**config.mk**
```make
export PLATFORM = ihp-sg13g2
export DESIGN_NAME = key_repeat_flat
export DESIGN_NICKNAME = d
export VERILOG_FILES = /design/src/rtl/key_repeat_if.sv /design/src/rtl/key_repeat.sv /design/src/flat_wrapper.sv
export SDC_FILE = /design/constraint.sdc
export NUM_CORES = 1
export LEC_CHECK = 0
export BUFFER_PORTS_ARGS = -buffer_cell sg13g2_buf_2
export CORE_UTILIZATION = 40
export DETAILED_ROUTE_END_ITERATION = 16
export GPL_ROUTABILITY_DRIVEN = 0
export PLACE_DENSITY = 0.55
export SYNTH_ARGS = -nofsm -noshare
export SYNTH_HDL_FRONTEND = slang
export SYNTH_SLANG_ARGS = --single-unit
```
**constraint.sdc**
```tcl
create_clock -name i_clk -period 1.4 [get_ports i_clk]
set_input_delay 0.28 -clock i_clk [delete_from_list [all_inputs] [get_ports i_clk]]
set_output_delay 0.28 -clock i_clk [all_outputs]
set_load 0.005 [all_outputs]
```
**src/rtl/key_repeat_if.sv**
```systemverilog
// key_repeat_if
//   Groups the key-path signals of one auto-repeat stage.
//   Source side (debounce + timebase) drives:
//     tick        timebase strobe, one clk wide
//     key_state   debounced key level, 1 = pressed
//     key_edge    one-cycle strobe, key_state changed this cycle
//   Repeat stage drives:
//     key_pulse   one-cycle press / auto-repeat pulse
//     key_release one-cycle debounced-release pulse
//     key_held    high while auto-repeat is active
interface key_repeat_if;
  logic tick;
  logic key_state;
  logic key_edge;
  logic key_pulse;
  logic key_release;
  logic key_held;

  modport master (
    output tick,
    output key_state,
    output key_edge,
    input  key_pulse,
    input  key_release,
    input  key_held
  );

  modport slave (
    input  tick,
    input  key_state,
    input  key_edge,
    output key_pulse,
    output key_release,
    output key_held
  );
endinterface

```
**src/rtl/key_repeat.sv**
```systemverilog
// key_repeat
//   Auto-repeat stage behind a key debouncer. Emits one pulse on press,
//   then after DELAY_TICKS timebase ticks a repeat pulse every RATE_TICKS
//   ticks until the key is released. All outputs are registered.
// Ports
//   i_clk   system clock, rising edge
//   i_clrn  asynchronous active-low reset
//   bus     key_repeat_if.slave: tick/key_state/key_edge in,
//           key_pulse/key_release/key_held out
module key_repeat #(
  parameter int CNT_W       = 16,
  parameter int DELAY_TICKS = 500,
  parameter int RATE_TICKS  = 100
) (
  input  logic         i_clk,
  input  logic         i_clrn,
  key_repeat_if.slave  bus
);

  localparam logic [1:0] ST_IDLE   = 2'd0;
  localparam logic [1:0] ST_DELAY  = 2'd1;
  localparam logic [1:0] ST_REPEAT = 2'd2;

  localparam logic [CNT_W-1:0] DLY_LAST  = CNT_W'(DELAY_TICKS - 1);
  localparam logic [CNT_W-1:0] RATE_LAST = CNT_W'(RATE_TICKS - 1);
  localparam logic [CNT_W-1:0] CNT_ZERO  = {CNT_W{1'b0}};
  localparam logic [CNT_W-1:0] CNT_ONE   = {{(CNT_W-1){1'b0}}, 1'b1};

  logic [1:0]       r_state;
  logic [CNT_W-1:0] r_cnt;
  logic             r_pulse;
  logic             r_release;
  logic             r_held;

  logic [1:0]       w_state_nxt;
  logic [CNT_W-1:0] w_cnt_nxt;
  logic             w_pulse_nxt;
  logic             w_release_nxt;
  logic             w_press;
  logic             w_rel_evt;

  assign w_press   = bus.key_edge &  bus.key_state;
  assign w_rel_evt = bus.key_edge & ~bus.key_state;

  // Next-state logic: release beats press beats tick; a tick that arrives
  // together with a press or release is dropped.
  always_comb begin
    w_state_nxt   = r_state;
    w_cnt_nxt     = r_cnt;
    w_pulse_nxt   = 1'b0;
    w_release_nxt = 1'b0;
    if (w_rel_evt) begin
      w_state_nxt   = ST_IDLE;
      w_cnt_nxt     = CNT_ZERO;
      w_release_nxt = 1'b1;
    end else if (w_press) begin
      w_state_nxt = ST_DELAY;
      w_cnt_nxt   = CNT_ZERO;
      w_pulse_nxt = 1'b1;
    end else begin
      case (r_state)
        ST_IDLE: begin
          w_state_nxt = ST_IDLE;
        end
        ST_DELAY: begin
          // key seen low without an edge: recover silently to IDLE
          if (!bus.key_state) begin
            w_state_nxt = ST_IDLE;
            w_cnt_nxt   = CNT_ZERO;
          end else if (bus.tick) begin
            if (r_cnt == DLY_LAST) begin
              w_state_nxt = ST_REPEAT;
              w_cnt_nxt   = CNT_ZERO;
              w_pulse_nxt = 1'b1;
            end else begin
              w_cnt_nxt = r_cnt + CNT_ONE;
            end
          end else begin
            w_cnt_nxt = r_cnt;
          end
        end
        ST_REPEAT: begin
          if (!bus.key_state) begin
            w_state_nxt = ST_IDLE;
            w_cnt_nxt   = CNT_ZERO;
          end else if (bus.tick) begin
            if (r_cnt == RATE_LAST) begin
              w_cnt_nxt   = CNT_ZERO;
              w_pulse_nxt = 1'b1;
            end else begin
              w_cnt_nxt = r_cnt + CNT_ONE;
            end
          end else begin
            w_cnt_nxt = r_cnt;
          end
        end
        default: begin
          w_state_nxt = ST_IDLE;
          w_cnt_nxt   = CNT_ZERO;
        end
      endcase
    end
  end

  // State, counter and registered outputs; key_held mirrors the next state
  // so it rises with the first repeat pulse and falls on the exit cycle.
  always_ff @(posedge i_clk or negedge i_clrn) begin
    if (!i_clrn) begin
      r_state   <= ST_IDLE;
      r_cnt     <= CNT_ZERO;
      r_pulse   <= 1'b0;
      r_release <= 1'b0;
      r_held    <= 1'b0;
    end else begin
      r_state   <= w_state_nxt;
      r_cnt     <= w_cnt_nxt;
      r_pulse   <= w_pulse_nxt;
      r_release <= w_release_nxt;
      r_held    <= (w_state_nxt == ST_REPEAT);
    end
  end

  assign bus.key_pulse   = r_pulse;
  assign bus.key_release = r_release;
  assign bus.key_held    = r_held;

endmodule

```
**src/flat_wrapper.sv**
```systemverilog
// flat-port wrapper written by rule: the top's interface ports become plain ports
module key_repeat_flat 
#(
  parameter int CNT_W       = 16,
  parameter int DELAY_TICKS = 500,
  parameter int RATE_TICKS  = 100
)
  (i_clk, i_clrn, bus_tick, bus_key_state, bus_key_edge, bus_key_pulse, bus_key_release, bus_key_held);
  key_repeat_if bus_i ();
  input  logic i_clk;
  input  logic i_clrn;
  input wire logic [$bits(bus_i.tick)-1:0] bus_tick;
  input wire logic [$bits(bus_i.key_state)-1:0] bus_key_state;
  input wire logic [$bits(bus_i.key_edge)-1:0] bus_key_edge;
  output wire logic [$bits(bus_i.key_pulse)-1:0] bus_key_pulse;
  output wire logic [$bits(bus_i.key_release)-1:0] bus_key_release;
  output wire logic [$bits(bus_i.key_held)-1:0] bus_key_held;
  assign bus_i.tick = bus_tick;
  assign bus_i.key_state = bus_key_state;
  assign bus_i.key_edge = bus_key_edge;
  assign bus_key_pulse = bus_i.key_pulse;
  assign bus_key_release = bus_i.key_release;
  assign bus_key_held = bus_i.key_held;
  key_repeat #(.CNT_W(CNT_W), .DELAY_TICKS(DELAY_TICKS), .RATE_TICKS(RATE_TICKS)) u_core (.i_clk(i_clk), .i_clrn(i_clrn), .bus(bus_i));
endmodule
```
# ---- Yosys cells after proc, flatten, opt, wreduce, memory -nomap -nowiden
# Cells that the tools add are included.
dict set report totals {
  reg_bits 21
  word_cells 45
}
dict set report classes {
  n_eq_ne 8
  bitwise 3
  addsub 1
  n_reduce_logical 2
  muxes 26
}
# op n
set op_table {}
lappend op_table {{16-bit two-way mux} 8}
lappend op_table {{16-bit one-hot mux with 3 select lines} 1}
lappend op_table {{16-bit by 1-bit adder with 16-bit output, second input constant} 1}
lappend op_table {{16-bit by 7-bit == test with 1-bit output, second input constant} 1}
lappend op_table {{16-bit by 9-bit == test with 1-bit output, second input constant} 1}
lappend op_table {{2-bit two-way mux} 6}
lappend op_table {{5-bit by 3-bit inequality test with 1-bit output, second input constant} 2}
lappend op_table {{1-bit two-way mux} 9}
lappend op_table {{2-bit == test, second input constant} 2}
lappend op_table {{2-bit one-hot mux with 2 select lines} 1}
lappend op_table {{3-bit by 1-bit inequality test with 1-bit output, second input constant} 1}
lappend op_table {{3-bit AND reduction} 1}
lappend op_table {{1-bit AND} 2}
lappend op_table {{2-bit by 1-bit == test with 1-bit output, second input constant} 1}
lappend op_table {{2-bit zero test} 1}
lappend op_table {{1-bit one-hot mux with 2 select lines} 1}
lappend op_table {{1-bit NOT} 1}

# ---- Logic depth before layout (Yosys ltp)
# Gate-level depths: netlist of the first run.
dict set report depth {
  ltp_word 8
  ltp_mapped 7
  depth_no_buf 5
}

# ---- Worst setup path after synthesis of the first run
# OpenSTA, ideal clock, no wires.
dict set report synth_path {
  kind {reg-to-reg}
  from {register u_core.r_cnt[6]}
  to {register u_core.r_cnt[15]}
  path_slack_ps 221
  path_buffers 0
  stages_incl_launch_ff 6
  arrival_time_ps 1049
  setup_time_ps 130
  cell_sequence {dfrbpq_1 -> nand4_1 -> nor3_2 -> nand4_1 -> or3_1 -> a21oi_1}
}
dict set report synth_between {
  elab_chain_cells 7
  word_cells_on_any_way 12
}
# element line_no
set synth_rtl {}
lappend synth_rtl {{start: declaration} key_repeat.sv:30} ;# logic [CNT_W-1:0] r_cnt;
lappend synth_rtl {{start signal: assignment} key_repeat.sv:116} ;# r_cnt <= w_cnt_nxt;
lappend synth_rtl {{16-bit by 1-bit adder with 16-bit output, or another cell as far along} {key_repeat.sv:76, key_repeat.sv:91}}
lappend synth_rtl {{16-bit two-way mux, on equally long branches} {key_repeat.sv:87, key_repeat.sv:71}}
lappend synth_rtl {{16-bit two-way mux, on equally long branches} {key_repeat.sv:86, key_repeat.sv:70}}
lappend synth_rtl {{16-bit two-way mux, on equally long branches} {key_repeat.sv:83, key_repeat.sv:67}}
lappend synth_rtl {{16-bit one-hot mux with 3 select lines (*)} key_repeat.sv:61} ;# case (r_state)
lappend synth_rtl {{16-bit two-way mux (*)} key_repeat.sv:56} ;# end else if (w_press) begin
lappend synth_rtl {{16-bit two-way mux (*)} key_repeat.sv:52} ;# if (w_rel_evt) begin
# Mark *: on every way between the ends. The rest lies on a longest branch, timed or not. The select of a mux whose other input is x is not followed.
# A chain may end at the register's enable or synchronous reset.

# ---- Worst setup path in the final report of the first run
dict set report layout_path {
  from {register u_core.r_cnt[9]}
  to {register u_core.r_cnt[4]}
}
dict set report layout_between {
  elab_chain_cells 7
  word_cells_on_any_way 11
}
# element line_no
set layout_rtl {}
lappend layout_rtl {{16-bit by 7-bit == test with 1-bit output / 16-bit by 9-bit == test with 1-bit output (equally long branches)} {key_repeat.sv:87, key_repeat.sv:71}}
lappend layout_rtl {{16-bit two-way mux, on equally long branches} {key_repeat.sv:87, key_repeat.sv:71}}
lappend layout_rtl {{16-bit two-way mux, on equally long branches} {key_repeat.sv:86, key_repeat.sv:70}}
lappend layout_rtl {{16-bit two-way mux, on equally long branches} {key_repeat.sv:83, key_repeat.sv:67}}
lappend layout_rtl {{16-bit one-hot mux with 3 select lines (*)} key_repeat.sv:61}
lappend layout_rtl {{16-bit two-way mux (*)} key_repeat.sv:56}
lappend layout_rtl {{16-bit two-way mux (*)} key_repeat.sv:52}
# Marks and branches as above.

==> results of run 1 <==
registers in the layout (all words and copies together), names as in the netlist:
signal                  cells
u_core.bus.key_pulse        1
u_core.bus.key_release      1
u_core.r_cnt               16
u_core.r_state              1
u_core.bus.key_held         1
layout make-up:
| cell class | count | area, um2 | share of cell area |
|---|---|---|---|
| sequential | 20 | 980 | 0.416 |
| inverter | 8 | 43.5 | 0.0185 |
| timing repair buffer | 18 | 151 | 0.0639 |
| clock buffer | 5 | 72.6 | 0.0308 |
| multi-input combinational | 112 | 1110 | 0.471 |
per-layer routing:
metal / global-route usage / part of all wire / vias to the layer above / routed length, um
Metal5: 0 / 0 / - / 0
Metal1: - / - / 570 / -
Metal4: 0 / 0.028 / 0 / 102
Metal3: 0.0746 / 0.45 / 27 / 1650
Metal2: 0.120 / 0.52 / 496 / 1890
cells in the mapped netlist (4+ instances only):
cell type,n,share of area
dfrbpq_1,20,0.45
nor2_1,16,0.054
nand2_1,13,0.044
nand4_1,13,0.066
o21ai_1,13,0.055
and2_1,9,0.038
inv_1,8,0.020
a21oi_1,7,0.029
xor2_1,7,0.047
nand3_1,6,0.025
a22oi_1,4,0.020
nor2b_1,4,0.017
cells in the final DEF (no fill, tap or decap), types with 2 or more instances in the layout:
cell      netlist  routed
a21oi_1         7       7
a221oi_1        2       2
nand4_1        13      13
o21ai_1        13      13
buf_4           0       6
dfrbpq_1       20      20
xor2_1          7       7
nand2_1        13      13
or4_1           2       2
nand2b_1        3       3
nor4_1          2       2
buf_2           3       7
and2_1          9       9
nor2b_1         4       4
inv_1           8       8
buf_1           0      10
nand3_1         6       6
or3_1           3       3
a22oi_1         4       4
nor2_1         16      16
power groups by stage:
stage          sequential [mW]  combinational, mW  clock (mW)
3_5_place_dp             0.792             0.0577           0
5_1_grt                  0.783             0.0651       0.293
3_3_place_gp             0.792             0.0578           0
6_report                 0.783             0.0585       0.256
2_1_floorplan            0.791             0.0309           0
4_1_cts                  0.783             0.0579       0.269
final timing paths:
path                                   from          endpoint  slack [ns]  depth (start not counted)
max                         u_core.r_cnt[9]   u_core.r_cnt[4]        0.15                          6
min                            bus_key_edge   u_core.r_cnt[0]        0.26                          2
max reg2reg                 u_core.r_cnt[9]   u_core.r_cnt[4]        0.15                          6
min reg2reg                u_core.r_cnt[15]  u_core.r_cnt[15]        0.33                          2
max in group asynchronous            i_clrn   u_core.r_cnt[8]        0.80                          2
min in group asynchronous            i_clrn  u_core.r_cnt[11]        0.31                          1
cells by family (layout without fill, tap and decap cells):
group,count (synthesis),count (layout),synth area share
buf+inv,11,31,0.0328
flops,20,20,0.454
xor+xnor,8,8,0.0538
simple gates,78,78,0.342
compound gates,26,26,0.118
through the flow:
step / setup slack (ns) / power (mW) / hold slack, ns / instance area [um2]
2_1_floorplan: 0.221 / 0.822 / 0.288 / 2160
3_3_place_gp: 0.111 / 0.850 / 0.311 / 2270
3_5_place_dp: 0.0282 / 0.850 / 0.322 / 2270
4_1_cts: 0.0888 / 1.11 / 0.251 / 2340
5_1_grt: 0.0411 / 1.14 / 0.243 / 2360
6_report: 0.148 / 1.10 / 0.258 / 2360
==> metrics.cfg, run 1 <==
[timing]
final.setup_skew_ns=0.00571
rsz0062_at_grt=false
drv_fanout=0
slew_headroom=0.902
setup_viol=0
tightestPinTransition_ns=0.247
setup_tns_ns=0
fin_crit_ns=1.25
finalCritPeriodShare=0.894
max_freq_mhz=799
slew_violations=0
hold_viol=0

[worst_setup_path]
crit_path_start_kind=flop
cp_max_fo=7
crit_chain=or4_1 > nor4_2 > buf_1 > a21oi_1 > a21oi_1 > o21ai_1
critPathBufInv=1
required_ns=1.47
path_common_cell=a21oi_1
path_class=reg -> reg
cp_slowest_stage_delay_ns=0.23
cp-end-kind=flop
arrival_ns=1.32
slowest_stage=or4_1
cp_top_family=compound AO/OA/AOI/OAI gates

[synth]
netlist_area_um2=2160
postSynthAreaPerCell_um2=15.1
synth-main-ff-cell=dfrbpq_1
ys_seq_area_frac=0.454
netlist_instances=143
ys_ff_latch=20
synth_warnings=1
syn_nets=148
synth_cell_types=26

[grt]
overflow=0
first_global_vias=1077
grt_pass1_wl_mm=6.19
antenna_found_initial=0
gr-usage-all-layers=0.0471
grt_max_degree=9

[floorplanning]
dieArea_um2=11800
num_tap_cells=0
die-height_um=108
std_cell_rows=19
die_w_um=108
io_pins=8
initial_core_util=0.412
core_um2=5240

[run]
max_cap_viol_count=0

[pwr]
pwr-share-clk=0.233
sequentialPowerShare=0.714
power_density_nw_per_um2=466
leakage_nw=183
p_sw_uw=169
combPwrFrac=0.053
vdd_drop_max_v=0.00255
p_sw_frac=0.154
p_int_uw=929

[routing]
ant_nets=0
drt_wl_total_mm=3.64
drt_iter0_drc=62
remaining_drc_errors=0
first_pass_iters=4
wl_per_cell_um=22.3
vias=1093
viasPerCell=6.71

[clock_network]
cts_setup_buffers=0
cts_tree=done
cts_num_sinks=20
clk_latency_ns=0.19
cts_buffers=5
clock_path_buffers=2
htree_levels=2
cts-root-buf=buf_4
clk_pin_slew_worst_paths_ns=0.04
cts_resized=0
hold_buffers=0

[placement]
hpwl_mm=2.84
dp.cells=157
port_buffers=7

[finish]
area_delta_synth_final_pct=9.08
fin_nets=170
diodes=0
final_util=0.449
drive_above_1_share=0.0982
n_fill_cell=339
fin_cells=163

[run_status]
status=finished clean

[hold_path]
min_path_type=in -> reg

Note: power is estimated with default switching activity, not from simulation.
==> inputs of run 2 (changes only) <==
--- a/config.mk
+++ b/config.mk
@@ -10,6 +10,7 @@
 export DETAILED_ROUTE_END_ITERATION = 16
 export GPL_ROUTABILITY_DRIVEN = 0
 export PLACE_DENSITY = 0.55
+export RECOVER_POWER = 25
 export SYNTH_ARGS = -nofsm -noshare
 export SYNTH_HDL_FRONTEND = slang
 export SYNTH_SLANG_ARGS = --single-unit
==> metrics.cfg, run 2 (synthesis gave the netlist of run 1 again) <==
[hold_path]
worstHoldEndpoint=u_core.bus.key_release
min_path_type=in -> reg
worstHoldStart=bus_key_state
min_path_cells=2

[clock_network]
clk_latency_ns=0.19
hold_buffers=0
cts_resized=0
cts-root-buf=buf_4
cts_tree=done
clock_path_buffers=2
cts_num_sinks=20
clk_pin_slew_worst_paths_ns=0.04
htree_levels=2
cts_buffers=5
cts_setup_buffers=0

[routing]
first_pass_iters=4
drt_iter0_drc=64
drt_wl_total_mm=3.64
ant_nets=0
metal4_length_um=90
vias=1093
wl_metal2_mm=1.90
viasPerCell=6.71
metal3_length_mm=1.66
wl_per_cell_um=22.4
remaining_drc_errors=0

[run_status]
status=finished clean

[timing]
hold_viol=0
slew_violations=0
setup_viol=0
slew_headroom=0.901
setup_tns_ns=0
max_freq_mhz=795
drv_fanout=0
finalCritPeriodShare=0.899
rsz0062_at_grt=false
fin_crit_ns=1.26
final.setup_skew_ns=0.00571
tightestPinTransition_ns=0.247

[floorplanning]
die-height_um=108
dieArea_um2=11800
num_tap_cells=0
die_w_um=108
std_cell_rows=19
core_um2=5240
io_pins=8
initial_core_util=0.412

[finish]
drive_above_1_share=0.0859
largest_register_ffs=16
multi_input_area_um2=1110
fin_nets=170
diodes=0
n_fill_cell=338
layout.area.seq_um2=980
regMostFlops=u_core.r_cnt
layout_common_cells=dfrbpq_1, nor2_1, nand4_1, nand2_1, o21ai_1
final_common_cell=dfrbpq_1
area_delta_synth_final_pct=8.91

[grt]
grt_pass1_wl_mm=6.19
overflow=0
gr-usage-all-layers=0.0471
antenna_found_initial=0
grt_max_degree=9
first_global_vias=1077

[pwr]
combPwrFrac=0.053
p_sw_uw=169
pwr-share-clk=0.233
total_power_mw=1.10
p_sw_frac=0.154
leakage_nw=183
p_int_uw=928
sequentialPowerShare=0.714
power_density_nw_per_um2=466
vdd_drop_max_v=0.00255

[worst_setup_path]
r2r_start=u_core.r_cnt[9]
arrival_ns=1.33
r2r_slack_ns=0.14
r2r-end=u_core.r_cnt[4]
cp_max_fo=7
required_ns=1.47
cp-end-kind=flop
reg2reg_depth=6
path_class=reg -> reg
crit_path_start_kind=flop

[run]
max_cap_viol_count=0

[placement]
hpwl_mm=2.84
port_buffers=7

## run 2: power by group through the flow
stage,Combinational [mW],Clock (mW),Sequential (mW)
floorplan,0.0309,0,0.791
global placement,0.0578,0,0.792
detailed placement,0.0577,0,0.792
CTS,0.0579,0.269,0.783
global route,0.0645,0.293,0.783
finish,0.0579,0.256,0.783
## run 2: cell type report
| class | instances | share of cell area |
|---|---|---|
| Multi-Input combinational cell | 112 | 0.471 |
| Inverter | 8 | 0.0185 |
| Timing Repair Buffer | 18 | 0.0625 |
| Clock buffer | 5 | 0.0309 |
| Sequential cell | 20 | 0.417 |
## run 2: worst max-delay path by stage
| stage | startpoint | end | slack, ns |
|---|---|---|---|
| after floorplan | u_core.r_cnt[6] | u_core.r_cnt[15] | 0.22 |
| after global placement | bus_key_state | u_core.r_cnt[15] | 0.11 |
| after detailed placement | bus_key_state | u_core.r_cnt[15] | 0.03 |
| after CTS | u_core.r_cnt[6] | u_core.r_cnt[15] | 0.09 |
| after global routing | u_core.r_cnt[9] | u_core.r_cnt[8] | 0.04 |
| final | u_core.r_cnt[9] | u_core.r_cnt[4] | 0.14 |
## run 2: routing by layer
layer / track usage / vias to the layer above / share of wire
Metal1: - / 570 / -
Metal2: 0.120 / 498 / 0.52
Metal3: 0.0746 / 25 / 0.45
Metal4: 0 / 0 / 0.025
Metal5: 0 / - / 0
## run 2: critical path, stage by stage (launching register included)
cell,delay [ns]
dfrbpq_1,0.22
or4_1,0.23
nor4_2,0.13
buf_1,0.19
a21oi_1,0.17
a21oi_1,0.11
o21ai_1,0.08
## run 2: metrics by stage
stage | setup slack [ns] | instances | cell area [um2] | hold slack, ns | util
2_1_floorplan | 0.221 | 143 | 2160 | 0.288 | -
3_3_place_gp | 0.111 | 157 | 2270 | 0.311 | 0.433
3_5_place_dp | 0.0282 | 157 | 2270 | 0.322 | 0.433
4_1_cts | 0.0888 | 162 | 2340 | 0.251 | 0.447
5_1_grt | 0.0411 | 163 | 2350 | 0.265 | 0.449
6_report | 0.142 | 163 | 2350 | 0.273 | 0.449
==> inputs of run 3 (changes only) <==
--- a/config.mk
+++ b/config.mk
@@ -5,11 +5,12 @@
 export SDC_FILE = /design/constraint.sdc
 export NUM_CORES = 1
 export LEC_CHECK = 0
+export ABC_AREA = 1
 export BUFFER_PORTS_ARGS = -buffer_cell sg13g2_buf_2
-export CORE_UTILIZATION = 40
+export CORE_UTILIZATION = 46
 export DETAILED_ROUTE_END_ITERATION = 16
 export GPL_ROUTABILITY_DRIVEN = 0
-export PLACE_DENSITY = 0.55
+export PLACE_DENSITY = 0.62
 export RECOVER_POWER = 25
 export SYNTH_ARGS = -nofsm -noshare
 export SYNTH_HDL_FRONTEND = slang
==> metrics.cfg, run 3 <==
[routing]
drt_iter0_drc=35
first_pass_iters=4
remaining_drc_errors=0
ant_nets=0
drt_wl_total_mm=3.02
viasPerCell=6.02
vias=903
wl_per_cell_um=20.2

[worst_setup_path]
path_class=reg -> reg
arrival_ns=1.32
r2r_slack_ns=0.16
r2r_start=u_core.r_cnt[5]
cp-end-kind=flop
reg2reg_depth=9
required_ns=1.48
cp_max_fo=5
crit_path_start_kind=flop
r2r-end=u_core.r_cnt[15]

[pwr]
p_sw_uw=161
sequentialPowerShare=0.763
combPwrFrac=0.057
p_sw_frac=0.156
vdd_drop_max_v=0.00253
leakage_nw=135
p_int_uw=871
power_density_nw_per_um2=482
total_power_mw=1.03
pwr-share-clk=0.179

[floorplanning]
core_um2=4230
initial_core_util=0.475
std_cell_rows=17
io_pins=8
die-height_um=101
num_tap_cells=0
die_w_um=101
dieArea_um2=10200

[finish]
fin_nets=157
diodes=0
regMostFlops=u_core.r_cnt
drive_above_1_share=0.220
fin_cells=150
largest_register_ffs=16
layout_common_cells=dfrbpq_1, nor2_1, nand2_1
area_delta_synth_final_pct=6.69
final_common_cell=dfrbpq_1
multi_input_area_um2=925
layout.area.seq_um2=980
n_fill_cell=260

[grt]
top_usage_layer=Metal2
overflow=0
grt_use_metal2=0.117
first_global_vias=910
grt_pass1_wl_mm=5.10
grt_max_degree=9
antenna_found_initial=0
gr-usage-all-layers=0.0454
metal3_usage=0.0712
metal4_usage=0

[placement]
dp.cells=145
hpwl_mm=2.41
port_buffers=7

[timing]
slew_headroom=0.912
max_freq_mhz=805
hold_viol=0
finalCritPeriodShare=0.887
setup_viol=0
hold_slack_ns=0.222
tightestPinTransition_ns=0.220
slew_violations=0
rsz0062_at_grt=false
final.setup_skew_ns=0.00317
fin_crit_ns=1.24
drv_fanout=0
setup_tns_ns=0

[synth]
synthTopCellsByCount=dfrbpq_1, nor2_1, nand2_1, inv_1, nor3_1
postSynthAreaPerCell_um2=15.0
yosys-top-cells-area=dfrbpq_1, nor2_1, nand2_1
yosys.area.top_type=dfrbpq_1
ys_seq_area_frac=0.488
yosys.area.top_type_share=0.488
synth_warnings=1
netlist_instances=134
ys_ff_latch=20
synth_cell_types=24
yosysMostFrequentCell=dfrbpq_1
syn_nets=139
netlist_area_um2=2010
synth-main-ff-cell=dfrbpq_1

[clock_network]
cts_setup_buffers=0
clock_path_buffers=2
cts-root-buf=buf_2
cts_buffers=5
htree_levels=2
clk_pin_slew_worst_paths_ns=0.06
clk_latency_ns=0.19
cts_resized=0
cts_num_sinks=20
hold_buffers=0
cts_tree=done

[hold_path]
min_path_cells=2
worstHoldStart=bus_key_state
min_path_type=in -> reg
worstHoldEndpoint=u_core.bus.key_release

[run_status]
status=finished clean

[run]
max_cap_viol_count=0

-- run 3: cell types whose count changed after synthesis, sizes merged, moves of 3 or more --
cell and change:
xor2 -7, nand2 +8, or3 -3, buf -3, nor2 +6, inv +9, nor3 +12, a22oi -4
o21ai -11, nor2b +5, nand4 -8, and2 -8
-- run 3: final cells by class --
class,count,area share
multi-input combinational,97,0.432
timing repair buffer,11,0.0415
inverter,17,0.0475
sequential,20,0.458
clock buffer,5,0.0212
-- run 3: per-layer routing --
metal / share of wire / wire (um)
Metal5: 0 / 0
Metal4: 0.0076 / 23
Metal3: 0.45 / 1370
Metal2: 0.54 / 1630
-- run 3: cells by family after synthesis --
kind of cell,after synthesis,share of synthesized area
buffers and inverters,17,0.0506
DFF,20,0.488
AOI/OAI and AO/OA,9,0.0452
and+or+nand+nor,86,0.401
xor gates and xnor gates,2,0.0145
-- run 3: worst max-delay path by stage --
| stage | cells past startpoint | end | slack (ns) | from |
|---|---|---|---|---|
| 2_1_floorplan | 9 | u_core.r_cnt[7] | 0.27 | bus_key_edge |
| 3_3_place_gp | 9 | u_core.r_cnt[15] | 0.13 | bus_key_state |
| 3_5_place_dp | 11 | u_core.r_cnt[6] | 0.10 | bus_key_state |
| 4_1_cts | 9 | u_core.r_cnt[15] | 0.16 | u_core.r_cnt[5] |
| 5_1_grt | 9 | u_core.r_cnt[2] | 0.06 | u_core.r_cnt[13] |
| 6_report | 9 | u_core.r_cnt[15] | 0.16 | u_core.r_cnt[5] |
-- run 3: worst max-delay path, cell delays in order, from the launching register on --
cell and delay (ns):
dfrbpq_1 0.23, nand2_2 0.09, nor2_2 0.11, inv_2 0.06, nor2_2 0.05, nand4_1 0.14, nor3_2 0.17, nand3_1 0.13
nand2_1 0.05, nor2b_2 0.09
-- run 3: per-stage QoR --
step / setup WS, ns / utilization / area [um2]
global placement: 0.129 / 0.497 / 2100
global route: 0.0572 / 0.507 / 2140
detailed placement: 0.102 / 0.497 / 2100
finish: 0.158 / 0.507 / 2140
floorplan: 0.274 / - / 2010
CTS: 0.164 / 0.508 / 2140
-- run 3: power by group through the flow --
| stage | combinational, mW | sequential [mW] | clock [mW] |
|---|---|---|---|
| 3_3_place_gp | 0.0592 | 0.801 | 0 |
| 5_1_grt | 0.0682 | 0.787 | 0.218 |
| 2_1_floorplan | 0.0350 | 0.801 | 0 |
| 3_5_place_dp | 0.0595 | 0.801 | 0 |
| 6_report | 0.0592 | 0.788 | 0.185 |
| 4_1_cts | 0.0599 | 0.788 | 0.194 |
